`src/rtl/lif_neuron_array.sv`:
```
// Time-multiplexed leaky integrate-and-fire neuron array: one shared update datapath,
// per-neuron potential/refractory registers, 1-cycle latency, valid/ready on both sides.
module lif_neuron_array #(
    parameter int WIDTH       = 16,
    parameter int NUM_NEURONS = 8,
    parameter int REFRAC_W    = 4,
    localparam int ID_W       = (NUM_NEURONS > 1) ? $clog2(NUM_NEURONS) : 1,
    localparam int PW         = 2 * WIDTH
) (
    input  logic                clk,
    input  logic                reset,
    input  logic                clear,
    input  logic [WIDTH-1:0]    leak_factor,
    input  logic [WIDTH-1:0]    threshold,
    input  logic [WIDTH-1:0]    reset_potential,
    input  logic [REFRAC_W-1:0] refrac_period,
    input  logic                in_valid,
    output logic                in_ready,
    input  logic [ID_W-1:0]     in_id,
    input  logic [WIDTH-1:0]    in_current,
    output logic                out_valid,
    input  logic                out_ready,
    output logic [ID_W-1:0]     out_id,
    output logic                out_spike,
    output logic [WIDTH-1:0]    out_potential
);

    logic [WIDTH-1:0]    v_q  [NUM_NEURONS];
    logic [REFRAC_W-1:0] rc_q [NUM_NEURONS];

    logic                out_valid_q;
    logic [ID_W-1:0]     out_id_q;
    logic                out_spike_q;
    logic [WIDTH-1:0]    out_potential_q;

    logic                accept;
    logic                id_ok;
    logic [WIDTH-1:0]    v_cur;
    logic [REFRAC_W-1:0] rc_cur;
    logic [WIDTH-1:0]    leak;
    logic [WIDTH:0]      sum;
    logic [WIDTH-1:0]    vn;
    logic [WIDTH-1:0]    v_d;
    logic [REFRAC_W-1:0] rc_d;
    logic                spike_d;
    logic [WIDTH-1:0]    pot_d;

    assign id_ok    = ({1'b0, in_id} < (ID_W + 1)'(NUM_NEURONS));
    assign in_ready = !clear && (!out_valid_q || out_ready);
    assign accept   = in_valid && in_ready;

    always_comb begin
        v_cur   = '0;
        rc_cur  = '0;
        if (id_ok) begin
            v_cur  = v_q[in_id];
            rc_cur = rc_q[in_id];
        end
        // leak <= v_cur always, so the subtraction cannot wrap; only the add can overflow
        leak = WIDTH'((PW'(v_cur) * PW'(leak_factor)) >> WIDTH);
        sum  = {1'b0, v_cur} - {1'b0, leak} + {1'b0, in_current};
        vn   = sum[WIDTH] ? '1 : sum[WIDTH-1:0];

        v_d     = v_cur;
        rc_d    = rc_cur;
        spike_d = 1'b0;
        pot_d   = '0;
        if (id_ok) begin
            if (rc_cur != '0) begin
                rc_d  = rc_cur - REFRAC_W'(1);
                pot_d = v_cur;
            end else if (vn >= threshold) begin
                spike_d = 1'b1;
                v_d     = reset_potential;
                rc_d    = refrac_period;
                pot_d   = reset_potential;
            end else begin
                v_d   = vn;
                pot_d = vn;
            end
        end
    end

    always_ff @(posedge clk or posedge reset) begin
        if (reset) begin
            for (int i = 0; i < NUM_NEURONS; i++) begin
                v_q[i]  <= '0;
                rc_q[i] <= '0;
            end
            out_valid_q     <= 1'b0;
            out_id_q        <= '0;
            out_spike_q     <= 1'b0;
            out_potential_q <= '0;
        end else if (clear) begin
            for (int i = 0; i < NUM_NEURONS; i++) begin
                v_q[i]  <= '0;
                rc_q[i] <= '0;
            end
            out_valid_q <= 1'b0;
        end else if (accept) begin
            if (id_ok) begin
                v_q[in_id]  <= v_d;
                rc_q[in_id] <= rc_d;
            end
            out_valid_q     <= 1'b1;
            out_id_q        <= in_id;
            out_spike_q     <= spike_d;
            out_potential_q <= pot_d;
        end else if (out_ready) begin
            out_valid_q <= 1'b0;
        end
    end

    assign out_valid     = out_valid_q;
    assign out_id        = out_id_q;
    assign out_spike     = out_spike_q;
    assign out_potential = out_potential_q;

endmodule

```
`config.mk`:
```
export PLATFORM = asap7
export DESIGN_NAME = lif_neuron_array
export DESIGN_NICKNAME = d
export VERILOG_FILES = /design/src/rtl/lif_neuron_array.sv
export SDC_FILE = /design/constraint.sdc
export NUM_CORES = 1
export LEC_CHECK = 0
export ABC_CLOCK_PERIOD_IN_PS = 3460
export BUFFER_PORTS_ARGS = -buffer_cell BUFx4_ASAP7_75t_R
export CORE_MARGIN = 1
export CORE_UTILIZATION = 35
export CORNER = TC
export CTS_CLUSTER_SIZE = 30
export DETAILED_ROUTE_END_ITERATION = 12
export PLACE_DENSITY = 0.62
export SLEW_MARGIN = 30
export SYNTH_ARGS = -nofsm -noshare
export SYNTH_HDL_FRONTEND = slang
export SYNTH_SLANG_ARGS = --single-unit
```
`constraint.sdc`:
```
# times in ps, capacitances in fF
create_clock -name clk -period 3460 [get_ports clk]
set_input_delay 865 -clock clk [delete_from_list [all_inputs] [get_ports clk]]
set_output_delay 865 -clock clk [all_outputs]
set_load 5 [all_outputs]
```
== After elaboration in Yosys (flattened, before gate mapping) ==
Cells that the tools add are included.
Word-level totals
  output and inout port bits: 22
  logic and storage cells: 65
  input port bits: 76
  register bits: 181
Cells by class
  order comparisons: 3
  add/sub/neg operators: 3
  multiply operators: 1
  muxes and demuxes: 26
  reduce and logical (&&, ||, !) cells: 10
  bitwise gates (word level): 2
Operator list (number)
  $mux W128: 2
  $bwmux W128: 1
  $mux W16: 6
  $mux W32: 2
  $bmux W16 S3: 1
  $demux W16 S3: 1
  $bwmux W32: 1
  $mul A16 B16 Y32: 1
  $mux W4: 5
  $add A17 B16 Y17: 1
  $sub A16 B16 Y17: 1
  $ge A16 B16 Y1: 1
  $bmux W4 S3: 1
  $demux W4 S3: 1
  $mux W1: 5
  $ge A4 B4 Y1 const B: 1
  $lt A4 B1 Y1 const B: 1
  $not A3 Y4: 1
  $reduce_bool A4 Y1: 1
  $sub A4 B1 Y4 const B: 1
  $logic_and A1 B1 Y1: 3
  $reduce_bool A3 Y1: 1
  $logic_not A1 Y1: 2
  $reduce_and A2 Y1: 1
  3 further kinds: 3

== Logic depth before layout (Yosys ltp) ==
Gate-level depths: netlist of the first run.
  word-level depth: 14
  gate-level depth with buffers: 64
  mapped depth without buffers: 53

== Worst setup path before layout of the first run ==
OpenSTA, ideal clock, no wires.
  path type: input to register
  from: input in_id[0]
  to: register v_q[17] in the netlist's numbering
  data arrival time: 2724.9 ps
  stages on the path: 62
  path slack: 708.3 ps
  setup time: 26.8 ps
  cell sequence: BUFx6f > BUFx3 > OR3x1 > BUFx2 > INVx1 > AO32x1 > AO221x1 > INVx1 > OA211x2 > BUFx2 > BUFx2 > BUFx2 > NAND2x1 > FAx1 > FAx1 > INVx1 > FAx1 > INVx1 > (+26 left out) > NAND2x1 > OR4x1 > AND3x1 > INVx1 > OA21x2 > BUFx2 > INVx1 > OR3x1 > BUFx2 > AO22x1 > OR4x1 > OR3x1 > OR3x1 > BUFx6f > AND4x2 > AO222x2 > BUFx6f > OAI22x1
On the way
  cells in the longest elaborated chain, start to end: 14
  elaborated cells between the ends (all ways): 23
  those cells by class: add/sub (2); mul (1); order compare (3); mux (14); bitwise (1); reduce/logical (2)
RTL lines
  start, declared: line 19  | input logic [ID_W-1:0] in_id,
  $not A3 Y4 (implied by the code) *: line 56, 57, 102
  $bmux W16 S3: line 56  | v_cur = v_q[in_id];
  $mux W16 (implied by the code) (2 in a row): line 56
  $mul A16 B16 Y32: line 60  | leak = WIDTH'((PW'(v_cur) * PW'(leak_factor)) >> WIDTH);
  $sub A16 B16 Y17: line 61  | sum = {1'b0, v_cur} - {1'b0, leak} + {1'b0, in_current};
  $add A17 B16 Y17: line 61
  $mux W16: line 62  | vn = sum[WIDTH] ? '1 : sum[WIDTH-1:0];
  $ge A16 B16 Y1: line 72  | end else if (vn >= threshold) begin
  $mux W16: line 72
  $mux W16: line 69  | if (rc_cur != '0) begin
  $bwmux W128 *: line 102  | v_q[in_id] <= v_d;
  $mux W128 *: line 100  | end else if (accept) begin
  $mux W128 *: line 94  | end else if (clear) begin
  end signal, assigned by index: line 102
  end, declared: line 28  | logic [WIDTH-1:0] v_q [NUM_NEURONS];
Every way passes the cells marked *; elsewhere a longest branch is shown, timed or not. The select of a mux whose other input is x is not followed.
A chain may end at the register's enable or synchronous reset.

== Worst setup path in the final report of the first run ==
  from: input in_id[0]
  to: register v_q[32] in the netlist's numbering
The elaborated chain is that of the path after synthesis.

==> results of run 1 <==
==> power by group through the flow <==
stage	registers, W	clock network, W	logic, W
6_report	0.0000535	0.0000685	0.000422
3_5_place_dp	0.0000542	0	0.000422
3_3_place_gp	0.0000543	0	0.000419
5_1_grt	0.0000538	0.0000704	0.000442
4_1_cts	0.0000535	0.0000688	0.000424
2_1_floorplan	0.0000532	0	0.000367
==> area by class of cell <==
| type | instances | area share (%) |
|---|---|---|
| multi-input combinational | 1506 | 60.61 |
| sequential | 181 | 21.67 |
| inverter | 398 | 5.525 |
| timing repair buffer | 138 | 4.894 |
| tie | 181 | 2.500 |
| tap | 266 | 2.449 |
| clock buffer | 28 | 2.247 |
| clock inverter | 4 | 0.1105 |
==> logic make-up after synthesis <==
group / after synthesis / synth area share, %
AO/OA/AOI/OAI: 471 / 21.60
other: 1 / 0.01507
AND/OR/NAND/NOR: 641 / 20.18
flip-flops: 181 / 23.63
adder cells (fa/ha/maj): 246 / 16.12
XOR/XNOR: 148 / 8.201
buffers and inverters: 554 / 10.25
==> final timing paths <==
check                      slack, ps               end  cells after the start  startpoint
setup / recovery                 492           v_q[32]                     54    in_id[0]
hold / removal                    57            v_q[3]                      1      v_q[3]
setup reg to reg                1423           v_q[32]                     48     v_q[88]
hold reg to reg                   57            v_q[3]                      1      v_q[3]
max in group asynchronous       2450           v_q[45]                      5       reset
min in group asynchronous        822  out_potential[2]                      2       reset
==> stage by stage <==
step	utilization, %	instance area [um^2]	worst slack (ps)	hold WS (ps)
2_1_floorplan	-	298.2	708.3	54.14
3_3_place_gp	37.09	305.0	467.1	56.63
3_5_place_dp	37.25	306.3	431.4	56.60
4_1_cts	38.16	313.7	500.2	56.84
5_1_grt	38.51	316.7	423.8	58.44
6_report	38.51	316.7	491.6	57.00
==> worst max-delay path: cells and delay by family <==
kind	cells	cell delay, ps
XOR/XNOR	3	147
AO/OA/AOI/OAI	18	625
AND/OR/NAND/NOR	15	650
adder cells (fa/ha/maj)	8	454
buffers and inverters	10	234
==> routing by layer <==
| layer | track usage [%] | vias up |
|---|---|---|
| M1 | - | 7110 |
| M2 | 21.60 | 12420 |
| M3 | 20.37 | 1564 |
| M4 | 2.286 | 144 |
| M5 | 1.716 | 0 |
| M6 | 0 | 0 |
| M7 | 0 | - |
==> Yosys cell counts, drive strengths merged (11+ instances only) <==
master / count
DFFASRHQN: 181
MAJ: 47
AND4: 26
XNOR2: 96
OA21: 36
AO22: 11
OR3: 47
OAI22: 187
XOR2: 52
AO32: 19
NOR2: 46
INV: 398
FA: 199
OA211: 24
AND2: 204
OR2: 36
AND3: 79
OAI21: 31
NAND2: 152
AOI21: 39
AO21: 53
OA22: 21
BUF: 156
OR4: 26
==> registers in the layout, summed over array words and instances (netlist names) <==
name           cells
out_id             3
rc_q              32
out_valid          1
v_q              128
out_potential     16
out_spike          1
==> results.cfg, run 1 <==
[sta]
min_period_ps = 2968
relSlewSlack_pct = 31.19
final_max_slew_viol_count = 0
worstMarginPinSlew_ps = 220.2
finalSetupTns_ps = 0
rsz0062_at_grt = false
skew_ps = 7.614
hold_viol_final = 0
setup_viol = 0
max_freq_mhz = 336.9
finalCritPeriodShare_pct = 85.79

[synth]
ys_types = 53
postSynthCellCount = 2242
synth_largest_area_cell = DFFASRHQNx1
synthTopCellsByArea = DFFASRHQNx1, FAx1, OAI22x1, AND2x2, INVx1
async_reset_ff_share_pct = 100.0
ys.flop_type = DFFASRHQNx1
yosysTopAreaCellShare_pct = 23.63
yosysWarnings = 1
synth_area_um2 = 290.3
synth_seq_cells = 181
synth-seq-area-share_pct = 23.63
syn_area_per_cell_um2 = 0.1295

[grt]
grt_pass1_wl_um = 11370
grt_max_degree = 117
grt_overflow = 0
grt_pass1_vias = 19510
track_usage_pct = 9.490

[clock_tree]
cts-resized-gates = 0
cts_buffer_depth = 2
post-cts-setup-buffers = 0
cts_hold_buffers = 0
htreeDepth = 4
cts_buffers = 17
cts_root_buffer = BUFx8
clock_latency_ps = 80
cts_sinks = 181
cts_tree = done
cts.reportedPaths.clkPinSlew_ps = 13

[place]
gp_congestion = 0.5957
dp_cells = 2654
hpwl_um = 5640
portBuffers = 97

[power]
p_leak_nw = 246.3
max-vdd-ir-drop_uv = 740.9
cellInternalPower_w = 0.0002720
clkPwrFrac_pct = 12.6
switching_share_pct = 49.98
switchingPower_w = 0.0002720
power_w = 0.0005443
p_per_area_nw_per_um2 = 1719
p_seq_share_pct = 9.8
p_comb_share_pct = 77.6

[final_layout]
nFillCells = 3869
syn2layout_area_growth_pct = 9.069
drive_gt1_share_pct = 29.68
multiInputGateArea_um2 = 191.9
regArea_um2 = 68.61
mostFrequentLayoutCells = INVx1, AND2x2, FAx1, OAI22x1
fin_nets = 2698
diodes = 0
instances_no_fill = 2702
final_common_cell = INVx1

[critical_path]
crit_top_cell = INVx1
worstSetupEndpointType = flop
crit_type = in2reg
critPathMaxFanout = 29
crit_required_ps = 3504
start_kind = input pin
cp_slowest_stage_delay_ps = 110
critPathSlowestCell = FAx1
crit_arrival_ps = 3013

[route]
drt-m2-wl_um = 2592
drt_first_pass_iters = 5
top_layer = M5
wl_per_cell_um = 2.793
vias_per_cell = 7.860
m4_wirelength_um = 861
wl_m3_um = 3912
remaining_drc_errors = 0
drtIter0Drc = 544
drt_wl_total_um = 7546
drtAntennaViolNets = 0
vias = 21240

[die]
ioPinCount = 98
dieArea_um2 = 948.7
die_x_um = 30.80
design.core.area_um2 = 822.2
initial_core_util_pct = 35.31
rows = 106
dieHeight_um = 30.80

[min_path]
hold_class = reg2reg

[job]
maxCapViolCount = 0

[outcome]
status = completed
(Power assumes the default switching activity.)
==> inputs of run 2 (changes only) <==
--- a/config.mk
+++ b/config.mk
@@ -7,7 +7,7 @@
 export LEC_CHECK = 0
 export ABC_CLOCK_PERIOD_IN_PS = 3460
 export BUFFER_PORTS_ARGS = -buffer_cell BUFx4_ASAP7_75t_R
-export CORE_MARGIN = 1
+export CORE_MARGIN = 2
 export CORE_UTILIZATION = 35
 export CORNER = TC
 export CTS_CLUSTER_SIZE = 30
==> run 2 against run 1 <==
Critical path depth fell by 3. Sequential power about the same. Clock skew rose by 4.3 ps. Critical path type unchanged. Largest power group unchanged. Highest routed layer unchanged.
==> results.cfg, run 2 (same netlist as run 1, synthesis figures left out) <==
[sta]
setup_viol = 0
worstMarginPinSlew_ps = 227.7
skew_ps = 11.96
min_period_ps = 2979
rsz0062_at_grt = false
finalSetupTns_ps = 0
final_max_slew_viol_count = 0
finalCritPeriodShare_pct = 86.10
hold_viol_final = 0
max_freq_mhz = 335.7
relSlewSlack_pct = 28.84
whs_ps = 56.83

[die]
rows = 106
dieHeight_um = 32.80
design.core.area_um2 = 822.2
die_x_um = 32.80
initial_core_util_pct = 35.31
dieArea_um2 = 1076
ioPinCount = 98

[place]
dp_cells = 2659
hpwl_um = 5794
dpl_cell_area_um2 = 307.3
portBuffers = 97
gp_congestion = 0.5884

[final_layout]
regMostFlops = v_q
diodes = 0
drive_gt1_share_pct = 29.77
largest_reg_flops = 128
syn2layout_area_growth_pct = 9.381
design_area_um2 = 317.6
mostFrequentLayoutCells = INVx1, AND2x2, FAx1, OAI22x1
instances_no_fill = 2705
fin_nets = 2703
final_common_cell = INVx1

[clock_tree]
cts.reportedPaths.clkPinSlew_ps = 15
post-cts-setup-buffers = 0
cts_buffers = 17
cts_sinks = 181
cts-resized-gates = 0
cts_tree = done
cts_hold_buffers = 0
cts_root_buffer = BUFx8
cts_buffer_depth = 2
clock_latency_ps = 84
htreeDepth = 4

[outcome]
status = completed

[grt]
grt_pass1_wl_um = 11440
grt_overflow = 0
grt_pass1_vias = 19230
track_usage_pct = 8.481
grt_max_degree = 101

[power]
p_leak_nw = 248.1
max-vdd-ir-drop_uv = 772.6
p_per_area_nw_per_um2 = 1715

[critical_path]
cp_slowest_stage_delay_ps = 117
path_buf_inv = 8
start_kind = input pin
crit_arrival_ps = 3023
critPathSlowestCell = OR3x1
crit_required_ps = 3504
crit_type = in2reg
critPathMaxFanout = 19
worstSetupEndpointType = flop
crit_family = simple AND/OR/NAND/NOR gates

[route]
remaining_drc_errors = 0
drtIter0Drc = 569
drt_wl_total_um = 7691
drtAntennaViolNets = 0
vias = 21440
wl_per_cell_um = 2.843
vias_per_cell = 7.928
drt_first_pass_iters = 6

[min_path]
hold_class = reg2reg

[job]
maxCapViolCount = 0
-- run 2: area by class of cell --
class | instances | area [um^2]
clock inverters | 5 | 0.4520
multi-input cells | 1506 | 191.9
inverters | 398 | 17.50
well taps | 266 | 7.757
fillers | 3808 | 504.6
tie cells | 181 | 7.917
clock buffers | 25 | 6.590
repair buffers | 143 | 16.83
flip-flops and latches | 181 | 68.61
-- run 2: path summary, 6_finish.rpt --
| check | to | depth (start not counted) | slack [ps] | from |
|---|---|---|---|---|
| max | v_q[40] | 51 | 481 | in_id[2] |
| min | v_q[117] | 1 | 57 | v_q[117] |
| max reg2reg | v_q[40] | 48 | 1427 | v_q[92] |
| min reg2reg | v_q[117] | 1 | 57 | v_q[117] |
| max in group asynchronous | v_q[102] | 5 | 2504 | reset |
| min in group asynchronous | out_potential[7] | 2 | 799 | reset |
-- run 2: worst reg2reg max path, delay by kind of cell, from the launching register on --
| family | cells | stage delay [ps] |
|---|---|---|
| buffers and inverters | 6 | 109 |
| AND/OR/NAND/NOR | 15 | 683 |
| XOR/XNOR | 3 | 147 |
| flip-flops | 1 | 66 |
| adder cells (fa/ha/maj) | 8 | 498 |
| AO/OA/AOI/OAI | 16 | 499 |
-- run 2: power breakdown --
| group | switching [W] | total, W | internal (W) |
|---|---|---|---|
| sequential | 0.00000524 | 0.0000537 | 0.0000484 |
| clock | 0.0000255 | 0.0000659 | 0.0000404 |
| combinational | 0.000244 | 0.000425 | 0.000181 |
-- run 2: routing by layer --
| metal | GRT usage [%] | up-vias | wire (um) |
|---|---|---|---|
| M7 | 0 | - | 0 |
| M6 | 0 | 0 | 0 |
| M5 | 1.402 | 0 | 170 |
| M4 | 2.409 | 123 | 991 |
| M3 | 17.60 | 1663 | 3905 |
| M2 | 19.73 | 12540 | 2624 |
| M1 | - | 7119 | - |
-- run 2: through the flow --
step / power (W) / worst slack, ps / utilization [%]
2_1_floorplan: 0.0004202 / 708.3 / -
3_3_place_gp: 0.0004736 / 464.1 / 37.05
3_5_place_dp: 0.0004775 / 427.3 / 37.37
4_1_cts: 0.0005442 / 499.5 / 38.23
5_1_grt: 0.0005649 / 417.0 / 38.62
6_report: 0.0005448 / 481.0 / 38.62
==> inputs of run 3 (changes only) <==
--- a/config.mk
+++ b/config.mk
@@ -7,12 +7,14 @@
 export LEC_CHECK = 0
 export ABC_CLOCK_PERIOD_IN_PS = 3460
 export BUFFER_PORTS_ARGS = -buffer_cell BUFx4_ASAP7_75t_R
+export CELL_PAD_IN_SITES_DETAIL_PLACEMENT = 0
+export CELL_PAD_IN_SITES_GLOBAL_PLACEMENT = 1
 export CORE_MARGIN = 2
 export CORE_UTILIZATION = 35
 export CORNER = TC
 export CTS_CLUSTER_SIZE = 30
 export DETAILED_ROUTE_END_ITERATION = 12
-export PLACE_DENSITY = 0.62
+export PLACE_DENSITY = 0.71
 export SLEW_MARGIN = 30
 export SYNTH_ARGS = -nofsm -noshare
 export SYNTH_HDL_FRONTEND = slang
==> run 3 against run 2 <==
Count of clock-buffer cells in the layout up 2. Sequential power about the same. Clock skew is 0.91 ps lower. Core utilization is essentially flat. Sequential share of layout area barely moved. Wire length is 1.8% higher. Register-to-register slack worse by 4 ps. Die area is the same. Worst hold slack lost 0.81 ps. Setup slack lost 4.8 ps. Global-route usage rose by 0.19 points. Cell count is essentially flat.
==> results.cfg, run 3 (same netlist as run 1, synthesis figures left out) <==
[route]
vias_per_cell = 7.890
vias = 21350
drtAntennaViolNets = 0
wl_per_cell_um = 2.892
remaining_drc_errors = 0
drtIter0Drc = 550
drt_wl_total_um = 7826
wl_m3_um = 3931
m4_wirelength_um = 911
drt-m2-wl_um = 2817
drt_first_pass_iters = 6

[power]
clkPwrFrac_pct = 12.2
p_per_area_nw_per_um2 = 1718
switching_share_pct = 50.35
p_leak_nw = 247.5
switchingPower_w = 0.0002744
p_comb_share_pct = 78.0
max-vdd-ir-drop_uv = 940.5
cellInternalPower_w = 0.0002703
p_seq_share_pct = 9.8

[sta]
hold_viol_final = 0
worstMarginPinSlew_ps = 223.6
relSlewSlack_pct = 30.12
finalCritPeriodShare_pct = 86.24
rsz0062_at_grt = false
setup_viol = 0
skew_ps = 11.05
max_freq_mhz = 335.1
finalSetupTns_ps = 0
min_period_ps = 2984
whs_ps = 56.02
final_max_slew_viol_count = 0

[min_path]
hold_class = reg2reg
hold_start = v_q[3]
hold_path_end = v_q[3]
hold_path_depth = 1

[critical_path]
crit_arrival_ps = 3031
critPathSlowestCell = OR3x1
crit_type = in2reg
start_kind = input pin
rr_worst_depth = 48
worstSetupEndpointType = flop
rr_startpoint = v_q[76]
crit_required_ps = 3507
cp_slowest_stage_delay_ps = 115
worstReg2RegEnd = v_q[40]
r2r_slack_ps = 1423
critPathMaxFanout = 19

[place]
gp_congestion = 0.5727
dp_cells = 2662
portBuffers = 97
hpwl_um = 5930

[grt]
grt_pass1_vias = 19200
track_usage_pct = 8.667
grt_overflow = 0
grt_pass1_wl_um = 11690
grt_max_degree = 124

[final_layout]
instances_no_fill = 2706
fin_nets = 2702
final_util_pct = 38.58
regMostFlops = v_q
final_common_cell = INVx1
largest_reg_flops = 128
mostFrequentLayoutCells = INVx1, AND2x2, FAx1, OAI22x1
nFillCells = 3981
regArea_um2 = 68.61
diodes = 0
drive_gt1_share_pct = 29.80
multiInputGateArea_um2 = 191.9
syn2layout_area_growth_pct = 9.245

[die]
dieArea_um2 = 1076
initial_core_util_pct = 35.31
dieHeight_um = 32.80
rows = 106
die_x_um = 32.80
ioPinCount = 98
design.core.area_um2 = 822.2

[clock_tree]
cts_buffer_depth = 2
clock_latency_ps = 84
cts-resized-gates = 0
htreeDepth = 4
cts_buffers = 17
cts.reportedPaths.clkPinSlew_ps = 14
post-cts-setup-buffers = 0
cts_sinks = 181
cts_tree = done
cts_root_buffer = BUFx8
cts_hold_buffers = 0

[job]
maxCapViolCount = 0

[outcome]
status = completed
-- run 3: metal layers --
| metal | part of all wire [%] | vias to the layer above | GRT usage, % |
|---|---|---|---|
| M7 | 0 | - | 0 |
| M5 | 2.1 | 2 | 1.388 |
| M6 | 0 | 0 | 0 |
| M3 | 50 | 1565 | 17.78 |
| M4 | 12 | 130 | 2.491 |
| M1 | - | 7121 | - |
| M2 | 36 | 12530 | 20.43 |
-- run 3: area by class of cell --
cell class	instances	area share, %
timing repair buffer	142	5.125
multi-input combinational	1506	60.51
clock buffer	27	2.138
sequential	181	21.63
inverter	398	5.516
tap	266	2.446
clock inverter	5	0.1379
tie	181	2.496
-- run 3: per-stage QoR --
stage / power (W) / worst slack [ps] / instance area, um^2
after floorplan: 0.0004202 / 708.3 / 298.2
final: 0.0005450 / 476.2 / 317.2
after CTS: 0.0005470 / 486.8 / 314.8
after global placement: 0.0004763 / 445.8 / 304.7
after detailed placement: 0.0004797 / 415.5 / 307.6
after global routing: 0.0005680 / 406.0 / 317.2
-- run 3: worst max path at each step --
stage | cells past startpoint | start | to
after floorplan | 62 | in_id[0] | v_q[17]
after global placement | 51 | in_id[2] | v_q[27]
after detailed placement | 51 | in_id[2] | v_q[27]
after CTS | 51 | in_id[2] | v_q[24]
after global routing | 51 | in_id[2] | v_q[26]
final | 51 | in_id[2] | v_q[40]
-- run 3: worst max-delay path, delay by kind of cell --
kind,cells,cell delay [ps]
buf+inv,8,194
fa+ha+maj,8,500
simple gates,16,774
xor+xnor,3,146
compound gates,16,505
-- run 3: power groups by stage --
stage | registers (W) | clock network [W] | logic, W
after floorplan | 0.0000532 | 0 | 0.000367
after global placement | 0.0000543 | 0 | 0.000422
after detailed placement | 0.0000542 | 0 | 0.000426
after CTS | 0.0000535 | 0.0000667 | 0.000427
after global routing | 0.0000538 | 0.0000685 | 0.000446
final | 0.0000535 | 0.0000664 | 0.000425
